`src/rtl/node_tx_port_if.sv`:
```
// Link-side bundle for node_tx_port: the node-side push handshake plus the
// flit/enable/ack/rej wires of the node-to-node link.
interface node_tx_port_if #(
  parameter int FLIT_W = 32
) ();
  logic [FLIT_W-1:0] in_flit;
  logic              in_valid;
  logic              in_ready;
  logic [FLIT_W-1:0] flit;
  logic              enable;
  logic              ack;
  logic              rej;

  // Sender (the port itself)
  modport master (
    input  in_flit, in_valid, ack, rej,
    output in_ready, flit, enable
  );

  // Environment: node logic feeding flits and the receiver answering them
  modport slave (
    output in_flit, in_valid, ack, rej,
    input  in_ready, flit, enable
  );
endinterface

```
`src/rtl/node_tx_port.sv`:
```
// Output-side sender for one node port. Locally produced flits are queued in
// a small circular FIFO; the head is offered on the link and retired on ack,
// or re-offered after a back-off on rej. Occupancy and a saturating reject
// counter are exposed for debug.
module node_tx_port #(
  parameter int FLIT_W     = 32,
  parameter int DEPTH      = 4,
  parameter int RETRY_WAIT = 3
) (
  input  logic                       clk,
  input  logic                       rst_n,
  node_tx_port_if.master             link,
  output logic [$clog2(DEPTH+1)-1:0] count,
  output logic [15:0]                rej_cnt
);

  localparam int CW = $clog2(DEPTH + 1);
  localparam int PW = $clog2(DEPTH);
  localparam logic [CW-1:0] FULL      = CW'(DEPTH);
  localparam logic [7:0]    WAIT_LOAD = (RETRY_WAIT == 0) ? 8'd0 : 8'(RETRY_WAIT - 1);

  typedef enum logic [1:0] {
    IDLE,
    SEND,
    BACKOFF
  } state_t;

  state_t            state, state_next;
  logic [FLIT_W-1:0] mem [DEPTH];
  logic [PW-1:0]     wr_ptr, rd_ptr;
  logic [CW-1:0]     count_q, count_next;
  logic [7:0]        wait_cnt, wait_next;
  logic [FLIT_W-1:0] last_flit;
  logic [15:0]       rej_cnt_q;
  logic              push, pop, reject;

  // in_ready comes only from the registered occupancy, so a pop does not
  // open a slot until the following cycle.
  assign link.in_ready = (count_q != FULL);
  assign push          = link.in_valid && link.in_ready;
  assign pop           = (state == SEND) && link.ack;
  assign reject        = (state == SEND) && link.rej && !link.ack;

  assign link.enable = (state == SEND);
  assign link.flit   = (state == SEND) ? mem[rd_ptr] : last_flit;
  assign count       = count_q;
  assign rej_cnt     = rej_cnt_q;

  // Occupancy after this cycle's push/pop; both together cancel out.
  always_comb begin
    count_next = count_q;
    case ({push, pop})
      2'b10:   count_next = count_q + 1'b1;
      2'b01:   count_next = count_q - 1'b1;
      default: count_next = count_q;
    endcase
  end

  // Next-state logic; ack has priority over rej when both arrive together.
  always_comb begin
    state_next = state;
    wait_next  = wait_cnt;
    case (state)
      IDLE: begin
        if (count_next != '0) state_next = SEND;
      end
      SEND: begin
        if (link.ack) begin
          if (count_next == '0) state_next = IDLE;
        end else if (link.rej) begin
          if (RETRY_WAIT != 0) begin
            state_next = BACKOFF;
            wait_next  = WAIT_LOAD;
          end
        end
      end
      BACKOFF: begin
        if (wait_cnt == 8'd0) state_next = SEND;
        else                  wait_next  = wait_cnt - 8'd1;
      end
      default: state_next = IDLE;
    endcase
  end

  // State, pointers, occupancy and the debug reject counter.
  always_ff @(posedge clk) begin
    if (!rst_n) begin
      state     <= IDLE;
      wait_cnt  <= 8'd0;
      wr_ptr    <= '0;
      rd_ptr    <= '0;
      count_q   <= '0;
      rej_cnt_q <= 16'd0;
    end else begin
      state    <= state_next;
      wait_cnt <= wait_next;
      count_q  <= count_next;
      if (push) wr_ptr <= wr_ptr + 1'b1;
      if (pop)  rd_ptr <= rd_ptr + 1'b1;
      if (reject && rej_cnt_q != 16'hFFFF) rej_cnt_q <= rej_cnt_q + 16'd1;
    end
  end

  // Remember the flit being offered so the link wires hold it while idle.
  always_ff @(posedge clk) begin
    if (!rst_n)              last_flit <= '0;
    else if (state == SEND)  last_flit <= mem[rd_ptr];
  end

  // FIFO storage needs no reset; only occupied entries are ever read.
  always_ff @(posedge clk) begin
    if (push) mem[wr_ptr] <= link.in_flit;
  end

endmodule

```
`src/flat_wrapper.sv`:
```
// flat-port wrapper written by rule: the top's interface ports become plain ports
module node_tx_port_flat 
#(
  parameter int FLIT_W     = 32,
  parameter int DEPTH      = 4,
  parameter int RETRY_WAIT = 3
)
  (clk, rst_n, count, rej_cnt, link_in_flit, link_in_valid, link_ack, link_rej, link_in_ready, link_flit, link_enable);
  node_tx_port_if #(.FLIT_W(FLIT_W)) link_i ();
  input  logic clk;
  input  logic rst_n;
  output logic [$clog2(DEPTH+1)-1:0] count;
  output logic [15:0] rej_cnt;
  input wire logic [$bits(link_i.in_flit)-1:0] link_in_flit;
  input wire logic [$bits(link_i.in_valid)-1:0] link_in_valid;
  input wire logic [$bits(link_i.ack)-1:0] link_ack;
  input wire logic [$bits(link_i.rej)-1:0] link_rej;
  output wire logic [$bits(link_i.in_ready)-1:0] link_in_ready;
  output wire logic [$bits(link_i.flit)-1:0] link_flit;
  output wire logic [$bits(link_i.enable)-1:0] link_enable;
  assign link_i.in_flit = link_in_flit;
  assign link_i.in_valid = link_in_valid;
  assign link_i.ack = link_ack;
  assign link_i.rej = link_rej;
  assign link_in_ready = link_i.in_ready;
  assign link_flit = link_i.flit;
  assign link_enable = link_i.enable;
  node_tx_port #(.FLIT_W(FLIT_W), .DEPTH(DEPTH), .RETRY_WAIT(RETRY_WAIT)) u_core (.clk(clk), .rst_n(rst_n), .link(link_i), .count(count), .rej_cnt(rej_cnt));
endmodule
```
`config.mk`:
```
export PLATFORM = ihp-sg13g2
export DESIGN_NAME = node_tx_port_flat
export DESIGN_NICKNAME = d
export VERILOG_FILES = /design/src/rtl/node_tx_port_if.sv /design/src/rtl/node_tx_port.sv /design/src/flat_wrapper.sv
export SDC_FILE = /design/constraint.sdc
export NUM_CORES = 1
export LEC_CHECK = 0
export BUFFER_PORTS_ARGS = -buffer_cell sg13g2_buf_2
export CORE_MARGIN = 25
export CORE_UTILIZATION = 52
export DETAILED_ROUTE_END_ITERATION = 8
export PLACE_DENSITY = 0.85
export SYNTH_ARGS = -nofsm -noshare
export SYNTH_HDL_FRONTEND = slang
export SYNTH_SLANG_ARGS = --single-unit
```
`constraint.sdc`:
```
create_clock -name clk -period 1.1 [get_ports clk]
set_input_delay 0.055 -clock clk [delete_from_list [all_inputs] [get_ports clk]]
set_output_delay 0.055 -clock clk [all_outputs]
set_load 0.02 [all_outputs]
```
After elaboration in Yosys (flattened, before gate mapping)
Memory sizes are Yosys's and may differ from the RTL's. A register that Yosys moved wholly into a read port is not among the register bits.
Index checks and enable logic that the tools add are counted.
- register bits: 65
- memories kept: 1
- memory bits (writable): 128
- output and inout bits: 53
- mux-type cells: 16
- eq/ne operators: 13
- $add $sub $neg: 6
- reduce and logical (&&, ||, !) cells: 13
- memories (memory ; depth ; width ; rd ports ; clocked after Yosys merged registers in ; wr ports ; line ; text):
    u_core.mem ; 4 ; 32 ; 1 ; 1 ; 1 ; node_tx_port.sv:29 ; logic [FLIT_W-1:0] mem [DEPTH];
- operators with widths (operator ; number):
    $mux W32 ; 1
    $mux W8 ; 3
    $add A16 B1 Y16 const B ; 1
    $ne A16 B16 Y1 const B ; 1
    $pmux W8 S2 ; 1
    $mux W2 ; 7
    $logic_not A8 Y1 ; 1
    $reduce_and A4 Y1 ; 2
    $sub A8 B1 Y8 const B ; 1
    $ne A2 B2 Y1 const B ; 3
    $ne A3 B3 Y1 const B ; 2
    $pmux W2 S3 ; 1
    $pmux W3 S2 ; 1
    $logic_and A1 B1 Y1 ; 5
    $add A2 B1 Y2 const B ; 2
    $eq A2 B1 Y1 const B ; 2
    $eq A2 B2 Y1 const B ; 2
    $ne A2 B1 Y1 const B ; 2
    $add A3 B1 Y3 const B ; 1
    $logic_not A3 Y1 ; 1
    $ne A3 B2 Y1 const B ; 1
    $reduce_bool A3 Y1 ; 1
    $sub A3 B1 Y3 const B ; 1
    $logic_not A2 Y1 ; 1
    other kinds (3) ; 4

Depth between registers and ports, before layout
Gate-level depths: netlist (run 1).
- word-level depth: 8
- depth in mapped cells: 7
- gate-level depth less buffers: 5

Worst setup path before layout (run 1)
No wires, ideal clock.
- path type: register to register
- from: register u_core.rej_cnt_q[1] (netlist: u_core.rej_cnt[1])
- to: register u_core.rej_cnt_q[12] (netlist: u_core.rej_cnt[12])
- arrival time: 1074 ps
- cell stages (with the launch flop): 7
- library setup time: 138 ps
- buffers on the path: 1
- setup slack: -112 ps
- cells stage by stage: dfrbpq_1 > nand4_1 > buf_4 > nor4_2 > nand3_1 > or2_1 > a221oi_1
- longest elaborated chain between the ends: 2
- elaborated cells between the ends (all ways): 3
- those cells by class: 1 x add/sub; 1 x eq/ne; 1 x reduce/logical
- ends and longest elaborated chain (element ; line ; text):
    start, declared ; node_tx_port.sv:34 ; logic [15:0] rej_cnt_q;
    start signal, assigned ; node_tx_port.sv:100 ; if (reject && rej_cnt_q != 16'hFFFF) rej_cnt_q <= rej_cnt_q + 16'd1;
    parallel branches: the longest is 2 deep, another holds $add A16 B1 Y16 ; n/a ;
Several ways; the timed one is not identified.
A chain may end at the register's enable or synchronous reset.

==> results of run 1 <==
==> critical path, delay by kind of cell, from the launching register on <==
kind                   cells  cell delay (ns)
flip-flops                 1             0.20
multiplexers               2             0.41
buffers and inverters      3             0.28
==> state kept, by name, summed over array words and instances (netlist names), named ones only <==
register and flops:
u_core.wr_ptr 2, u_core.rd_ptr 2, u_core.last_flit 32, u_core.mem 128
u_core.count 3, u_core.wait_cnt 8, u_core.state 2, u_core.rej_cnt 16
==> how the worst max path moves through the flow <==
stage                                         startpoint                              end  slack [ns]
final                                          flip-flop                     link_flit[9]       -0.22
after floorplan               u_core.count[1]$_SDFF_PN0_      u_core.mem[0][10]$_DFFE_PP_       -0.04
after detailed placement  u_core.rej_cnt[2]$_SDFFE_PN0P_  u_core.rej_cnt[12]$_SDFFE_PN0P_     -0.0003
after global placement    u_core.rej_cnt[3]$_SDFFE_PN0P_   u_core.rej_cnt[2]$_SDFFE_PN0P_        0.03
after CTS                                      flip-flop                     link_flit[9]       -0.25
after global routing                           flip-flop                     link_flit[2]       -0.30
==> power groups by stage <==
stage	Combinational (uW)	Sequential [uW]	Clock, uW
floorplan	2770	13000	0
global route	5080	13400	6870
global placement	3730	13200	0
CTS	4430	13200	6570
detailed placement	3820	13300	0
finish	4760	13200	6490
==> repair_timing <==
item                       CTS  global route
hold endpoints to repair   138             0
setup endpoints to repair   40           154
pin swaps                    8            25
gates resized for setup     36            45
setup buffers               28            30
hold buffers                35             0
==> metrics by stage <==
| stage | TNS (ns) | util, % |
|---|---|---|
| after global placement | 0 | 62.7 |
| after global routing | -10.94 | 73.9 |
| after detailed placement | -0.000274 | 62.7 |
| final | -6.79 | 73.9 |
| after CTS | -7.03 | 71.8 |
| after floorplan | -3.65 | - |
==> kinds of logic after synthesis <==
| group | count (synthesis) | synth area share [%] |
|---|---|---|
| AND/OR/NAND/NOR | 141 | 8.33 |
| buffers and inverters | 57 | 2.71 |
| XOR/XNOR | 12 | 1.09 |
| multiplexers | 193 | 25.9 |
| other | 1 | 0.0453 |
| flip-flops | 195 | 59.7 |
| AO/OA/AOI/OAI | 36 | 2.27 |
==> final cells by class <==
| type | instances | area, um2 | share of cell area [%] |
|---|---|---|---|
| sequential | 195 | 9570 | 42.6 |
| clock inverter | 3 | 16.3 | 0.0727 |
| multi-input combinational | 382 | 6100 | 27.2 |
| inverter | 13 | 76.2 | 0.339 |
| timing repair buffer | 265 | 3750 | 16.7 |
| tie | 195 | 1420 | 6.30 |
| clock buffer | 51 | 1520 | 6.76 |
==> routing by layer <==
metal	up-vias	GRT usage [%]
Metal2	2672	20.0
Metal5	-	0
Metal1	3215	-
Metal3	76	11.2
Metal4	0	0.112
==> Yosys cell counts, drive strengths merged <==
library cell  count  share of area, %
a21o              2              0.16
a21oi            17               1.0
a221oi            3              0.27
a22oi             4              0.27
and2             37               2.1
and3              6              0.48
and4              1             0.091
buf              44               2.3
dfrbpq          195                60
inv              13              0.44
mux2            161                18
mux4             32               7.6
nand2            12              0.59
nand2b            7              0.43
nand3            18               1.0
nand3b            4              0.32
nand4             7              0.48
nor2             27               1.3
nor2b             5              0.28
nor3             10              0.66
nor4              1              0.14
o21ai            10              0.57
or2               1             0.057
or3               5              0.43
tiehi             1             0.045
xnor2             3              0.27
xor2              9              0.82
==> metrics.md, run 1 <==
| Metric | Value |
|---|---|
| Die H | `225 um` |
| Metal3 wire length | `11.9 mm` |
| Max-fanout violation count | `1` |
| First-pass GRT wire length | `44.6 mm` |
| Initial antenna violation count | `0` |
| WL Metal4 | `594 um` |
| Post-synthesis cell count | `635` |
| Clock latency on the worst-skew pair | `0.38 ns` |
| GRT Resource Usage Total | `7.59%` |
| Post-DR vias/cell | `5.40` |
| Num CTS Buffers | `49` |
| Unrepaired setup endpoints after global routing | `yes` |
| RR Startpoint | `u_core.state[1]$_SDFFE_PN0P_` |
| Synth Register Bits | `195` |
| Via count | `5,963` |
| Final wirelength | `29.8 mm` |
| Synth Area per Inst | `25.2 um2` |
| Share of cells above drive strength 1 | `22.5%` |
| CP cell instances | `buf_8 -> buf_16 -> mux4_1 -> mux2_2 -> buf_8` |
| Status | `finished, violations left` |
| Well-Tap Cells | `0` |
| DRC Markers | `0` |
| Hold Path Depth | `5` |
| Clk network pwr share | `26.5%` |
| Max_cap viols | `0` |
| Worst setup margin | `-0.220 ns` |
| Worst hold start | `link_ack` |
| Ant. Diodes | `0` |
| Leakage Power | `0.718 uW` |
| Max-slew violations | `0` |
| Metal2 wire length | `17.2 mm` |
| Failing checks | `max-fanout violations, negative setup slack` |
| Final nets | `1,138` |
| Internal power | `19,900 uW` |
| Yosys Warn Count | `1` |
| Setup Skew | `0.00583 ns` |
| Cell Area, Synth | `16,000 um2` |
| DRT iter0 DRCs | `222` |
| Clk sinks | `195` |
| Sequential share of the synthesized area | `59.7%` |
| Gr ovfl total | `0` |
| Hold_ws | `0.0856 ns` |
| CP Launch Type | `flip-flop` |
| Hold Crit Class | `input port to flip-flop` |
| FF-to-FF setup slack | `-0.13 ns` |
| Period utilization | `120%` |
| CP dominant cell by count | `buf_8` |
| Reg2Reg Depth | `8` |
| Crit path largest cell delay | `0.24 ns` |
| Gp weighted congestion | `0.506` |
| Area after DPL | `19,000 um2` |
| Crit-path slowest cell | `mux4_1` |
| Area growth from synthesis to final layout | `40.3%` |
| CP Capture Type | `primary output` |
| IO Pins | `90` |
| Flop pwr share | `54.0%` |
| Yosys cell types | `35` |
| PD cells | `1090 nW/um2` |
| Filler instances | `1,143` |
| Comb power frac | `19.4%` |
| Worst Max-Slew Pin Slew | `0.180 ns` |
| Dpl hpwl | `20.4 mm` |
| Final hold vios | `0` |
| Min Tclk post-route | `1.32 ns` |
| Post-route non-filler standard cell count | `1,104` |
| Worst EP arrival | `1.27 ns` |
| Leading cell type in the layout, fill and taps excluded | `tiehi` |
| Die Wd | `225 um` |
| DP Worst Slack | `-0.000274 ns` |
| CTS H-tree lvls | `5` |
| Post-Place Cells | `960` |
| Port Buffer Count | `89` |
| Vias in the first global route | `6,401` |
| Initial Util | `52.7%` |
| Max Root-Sink Buffers | `3` |
| Rows | `46` |
| Routed len/inst | `27.0 um` |
| CP max FO | `8` |
| R2R Path End | `u_core.rej_cnt[8]$_SDFFE_PN0P_` |
| DR pass1 iterations | `4` |
| Final Instance Area | `22,500 um2` |
| Switching power | `4570 uW` |
| Commonest non-fill, non-tap cells in the layout | `tiehi (195), dfrbpq_1 (186), mux2_1 (156)` |
| Final setup vio count | `50` |
| Hold EP | `u_core.rd_ptr[1]$_SDFFE_PN0P_` |
| Antenna Nets Post-Route | `0` |
| Top Metal Used | `Metal4` |
| CTS tree | `built` |
| Core footprint | `30,400 um2` |
| Root Buffer | `buf_8` |
| Slew HR | `92.8%` |
| Largest net degree at the start of global routing | `17` |
| Max Clk Rate | `757 MHz` |
| Worst VDD drop | `12.7 mV` |
| Power Total | `24,500 uW` |
| CP Class | `flip-flop to primary output` |
| Die Area | `50,800 um2` |
| WP data required | `1.04 ns` |
| Worst-path clk slew | `0.03 ns` |
| Sw Share | `18.7%` |
No activity file was read; power rests on OpenSTA's default activity.
==> inputs of run 2 (changes only) <==
--- a/config.mk
+++ b/config.mk
@@ -10,6 +10,7 @@
 export CORE_UTILIZATION = 52
 export DETAILED_ROUTE_END_ITERATION = 8
 export PLACE_DENSITY = 0.85
+export REMOVE_ABC_BUFFERS = 1
 export SYNTH_ARGS = -nofsm -noshare
 export SYNTH_HDL_FRONTEND = slang
 export SYNTH_SLANG_ARGS = --single-unit
==> run 2 against run 1 <==
Net effect: the run still ends with max-fanout violations, negative setup slack unresolved; clock skew up 0.0019 ns; non-clock buffer count down 6; flip-flop and latch count unchanged; count of clock-buffer cells in the layout down 2; register-to-register slack better by 0.06 ns; routed wire length up 1.6%; first-iteration DRC count up 19%; via count up 1.1%; critical path depth unchanged; clock power about the same; die area unchanged; total power down 0.33%; critical endpoint is now link_flit[23]; largest cell class unchanged.
==> metrics.md, run 2 (synthesis results as in run 1) <==
| Metric | Value |
|---|---|
| Dpl hpwl | `20.5 mm (+0.86%)` |
| Metal3 wire length | `12.4 mm (+3.6%)` |
| Setup_tns | `-6.67 ns (+0.117 ns)` |
| Rows | `46 (unchanged)` |
| Post-Place Cells | `964 (+0.42%)` |
| Max Clk Rate | `750 MHz (-0.99%)` |
| Largest net degree at the start of global routing | `17 (unchanged)` |
| Top reg by flops | `u_core.mem` |
| CP Launch Type | `flip-flop` |
| Routed len/inst | `27.6 um (+2.4%)` |
| Num CTS Buffers | `49 (unchanged)` |
| GRT Resource Usage Total | `7.59% (about the same)` |
| Min Tclk post-route | `1.33 ns (+0.0133 ns)` |
| CP Capture Type | `primary output` |
| Gp weighted congestion | `0.506 (about the same)` |
| Gr ovfl total | `0 (unchanged)` |
| Area growth from synthesis to final layout | `38.4%` |
| Filler instances | `1,187 (+3.8%)` |
| Worst EP arrival | `1.28 ns (about the same)` |
| First-pass GRT wire length | `44.9 mm (+0.56%)` |
| Worst VDD drop | `10.5 mV (-17%)` |
| CTS tree | `built` |
| Vias in the first global route | `6,504 (+1.6%)` |
| Root Buffer | `buf_8` |
| Status | `finished, violations left` |
| Die Wd | `225 um (unchanged)` |
| CTS H-tree lvls | `5 (unchanged)` |
| Period utilization | `121% (+1.2 points)` |
| Post-route non-filler standard cell count | `1,096 (-0.72%)` |
| Initial Util | `52.7% (unchanged)` |
| DR pass1 iterations | `4 (unchanged)` |
| Initial antenna violation count | `0 (unchanged)` |
| Hold Crit Class | `input port to flip-flop` |
| Port Buffer Count | `89 (unchanged)` |
| CP max FO | `8 (unchanged)` |
| Leakage Power | `0.722 uW (+0.55%)` |
| Max Root-Sink Buffers | `3 (unchanged)` |
| Well-Tap Cells | `0 (unchanged)` |
| Max-slew violations | `0 (unchanged)` |
| Clk sinks | `195 (unchanged)` |
| Ant. Diodes | `0 (unchanged)` |
| Via count | `6,031 (+1.1%)` |
| Die Area | `50,800 um2 (unchanged)` |
| Share of cells above drive strength 1 | `21.3% (-1.2 points)` |
| Final setup vio count | `44 (-12%)` |
| PD cells | `1100 nW/um2 (+1.1%)` |
| Die H | `225 um (unchanged)` |
| Slew HR | `90.3% (-2.5 points)` |
| Setup Skew | `0.00769 ns (+0.00186 ns)` |
| Max reg flops | `128 (unchanged)` |
| Final nets | `1,132 (-0.53%)` |
| Worst setup margin | `-0.234 ns (-0.0133 ns)` |
| Core footprint | `30,400 um2 (unchanged)` |
| Final wirelength | `30.3 mm (+1.6%)` |
| Clock latency on the worst-skew pair | `0.38 ns (about the same)` |
| DRC Markers | `0 (unchanged)` |
| IO Pins | `90 (unchanged)` |
| Max_cap viols | `0 (unchanged)` |
| WL Metal4 | `459 um (-23%)` |
| WP data required | `1.04 ns (about the same)` |
| Worst Max-Slew Pin Slew | `0.242 ns (+0.0621 ns)` |
| Failing checks | `max-fanout violations, negative setup slack` |
| CP Class | `flip-flop to primary output` |
| Leading cell type in the layout, fill and taps excluded | `tiehi` |
| Worst-path clk slew | `0.03 ns (about the same)` |
| Commonest non-fill, non-tap cells in the layout | `tiehi (195), dfrbpq_1 (191), mux2_1 (153)` |
| Antenna Nets Post-Route | `0 (unchanged)` |
| Metal2 wire length | `17.4 mm (+0.99%)` |
| Final hold vios | `0 (unchanged)` |
| Post-DR vias/cell | `5.50 (+1.9%)` |
| Max-fanout violation count | `1 (unchanged)` |
| DRT iter0 DRCs | `264 (+19%)` |
| Unrepaired setup endpoints after global routing | `yes` |
## run 2: changes by cell type in the layout (fill, tap and decap cells not counted), moves of 2 or more
| cell | previous run | this run |
|---|---|---|
| buf_8 | 86 | 71 |
| buf_4 | 5 | 12 |
| dfrbpq_1 | 186 | 191 |
| dfrbpq_2 | 9 | 4 |
| mux2_1 | 156 | 153 |
| mux2_2 | 5 | 8 |
| nor2_1 | 23 | 21 |
| nor2_2 | 4 | 6 |
| nor3_1 | 4 | 6 |
| nor3_2 | 6 | 4 |
## run 2: path summary, 6_finish.rpt
check,from,to,slack (ns),cells after the start
setup / recovery,flip-flop,link_flit[23],-0.23,5
hold / removal,link_in_flit[3],u_core.mem[1][3]$_DFFE_PP_,0.26,3
setup reg to reg,u_core.rej_cnt[3]$_SDFFE_PN0P_,u_core.rej_cnt[12]$_SDFFE_PN0P_,-0.07,7
hold reg to reg,u_core.wait_cnt[7]$_SDFFE_PN0P_,u_core.wait_cnt[7]$_SDFFE_PN0P_,0.29,1
## run 2: layout make-up
cell class	instances	area (um2)	area share [%]
Multi-Input combinational cell	382	6090	27.5
Tie cell	195	1420	6.39
Clock inverter	3	16.3	0.0737
Timing Repair Buffer	259	3490	15.7
Clock buffer	49	1500	6.79
Inverter	13	72.6	0.328
Sequential cell	195	9560	43.2
## run 2: where the power goes
| group | switching (uW) | internal [uW] | total, uW |
|---|---|---|---|
| Combinational | 1690 | 2980 | 4670 |
| Clock | 2160 | 4320 | 6480 |
| Sequential | 750 | 12500 | 13200 |
| Total | 4600 | 19800 | 24400 |
## run 2: metrics by stage
step	cell area (um2)	util (%)	power, uW	worst slack [ns]	hold WS [ns]
2_1_floorplan	17000	-	15800	-1.19	0.142
3_3_place_gp	18900	62.3	16900	-0.0448	0.271
3_5_place_dp	18900	62.3	17100	-0.0799	0.275
4_1_cts	21500	70.7	24000	-0.258	0.244
5_1_grt	22100	72.9	25200	-0.331	0.237
6_report	22100	72.9	24400	-0.234	0.263
## run 2: routing by layer
| layer | global-route usage [%] | vias to the layer above | part of all wire, % |
|---|---|---|---|
| Metal5 | 0 | - | 0.046 |
| Metal4 | 0 | 6 | 1.5 |
| Metal1 | - | 3194 | - |
| Metal3 | 11.7 | 95 | 41 |
| Metal2 | 19.4 | 2736 | 58 |
## run 2: repair_timing
item	CTS	global route
setup buffers	18	28
hold buffers	36	0
pin swaps	6	12
resized for setup	35	55
endpoints found under the setup margin	52	132
endpoints found under the hold margin	138	0
## run 2: worst max-delay path, stage by stage (launching register included)
cell	delay, ns
dfrbpq_2	0.22
buf_8	0.10
buf_16	0.08
mux4_1	0.25
mux2_1	0.16
buf_8	0.09
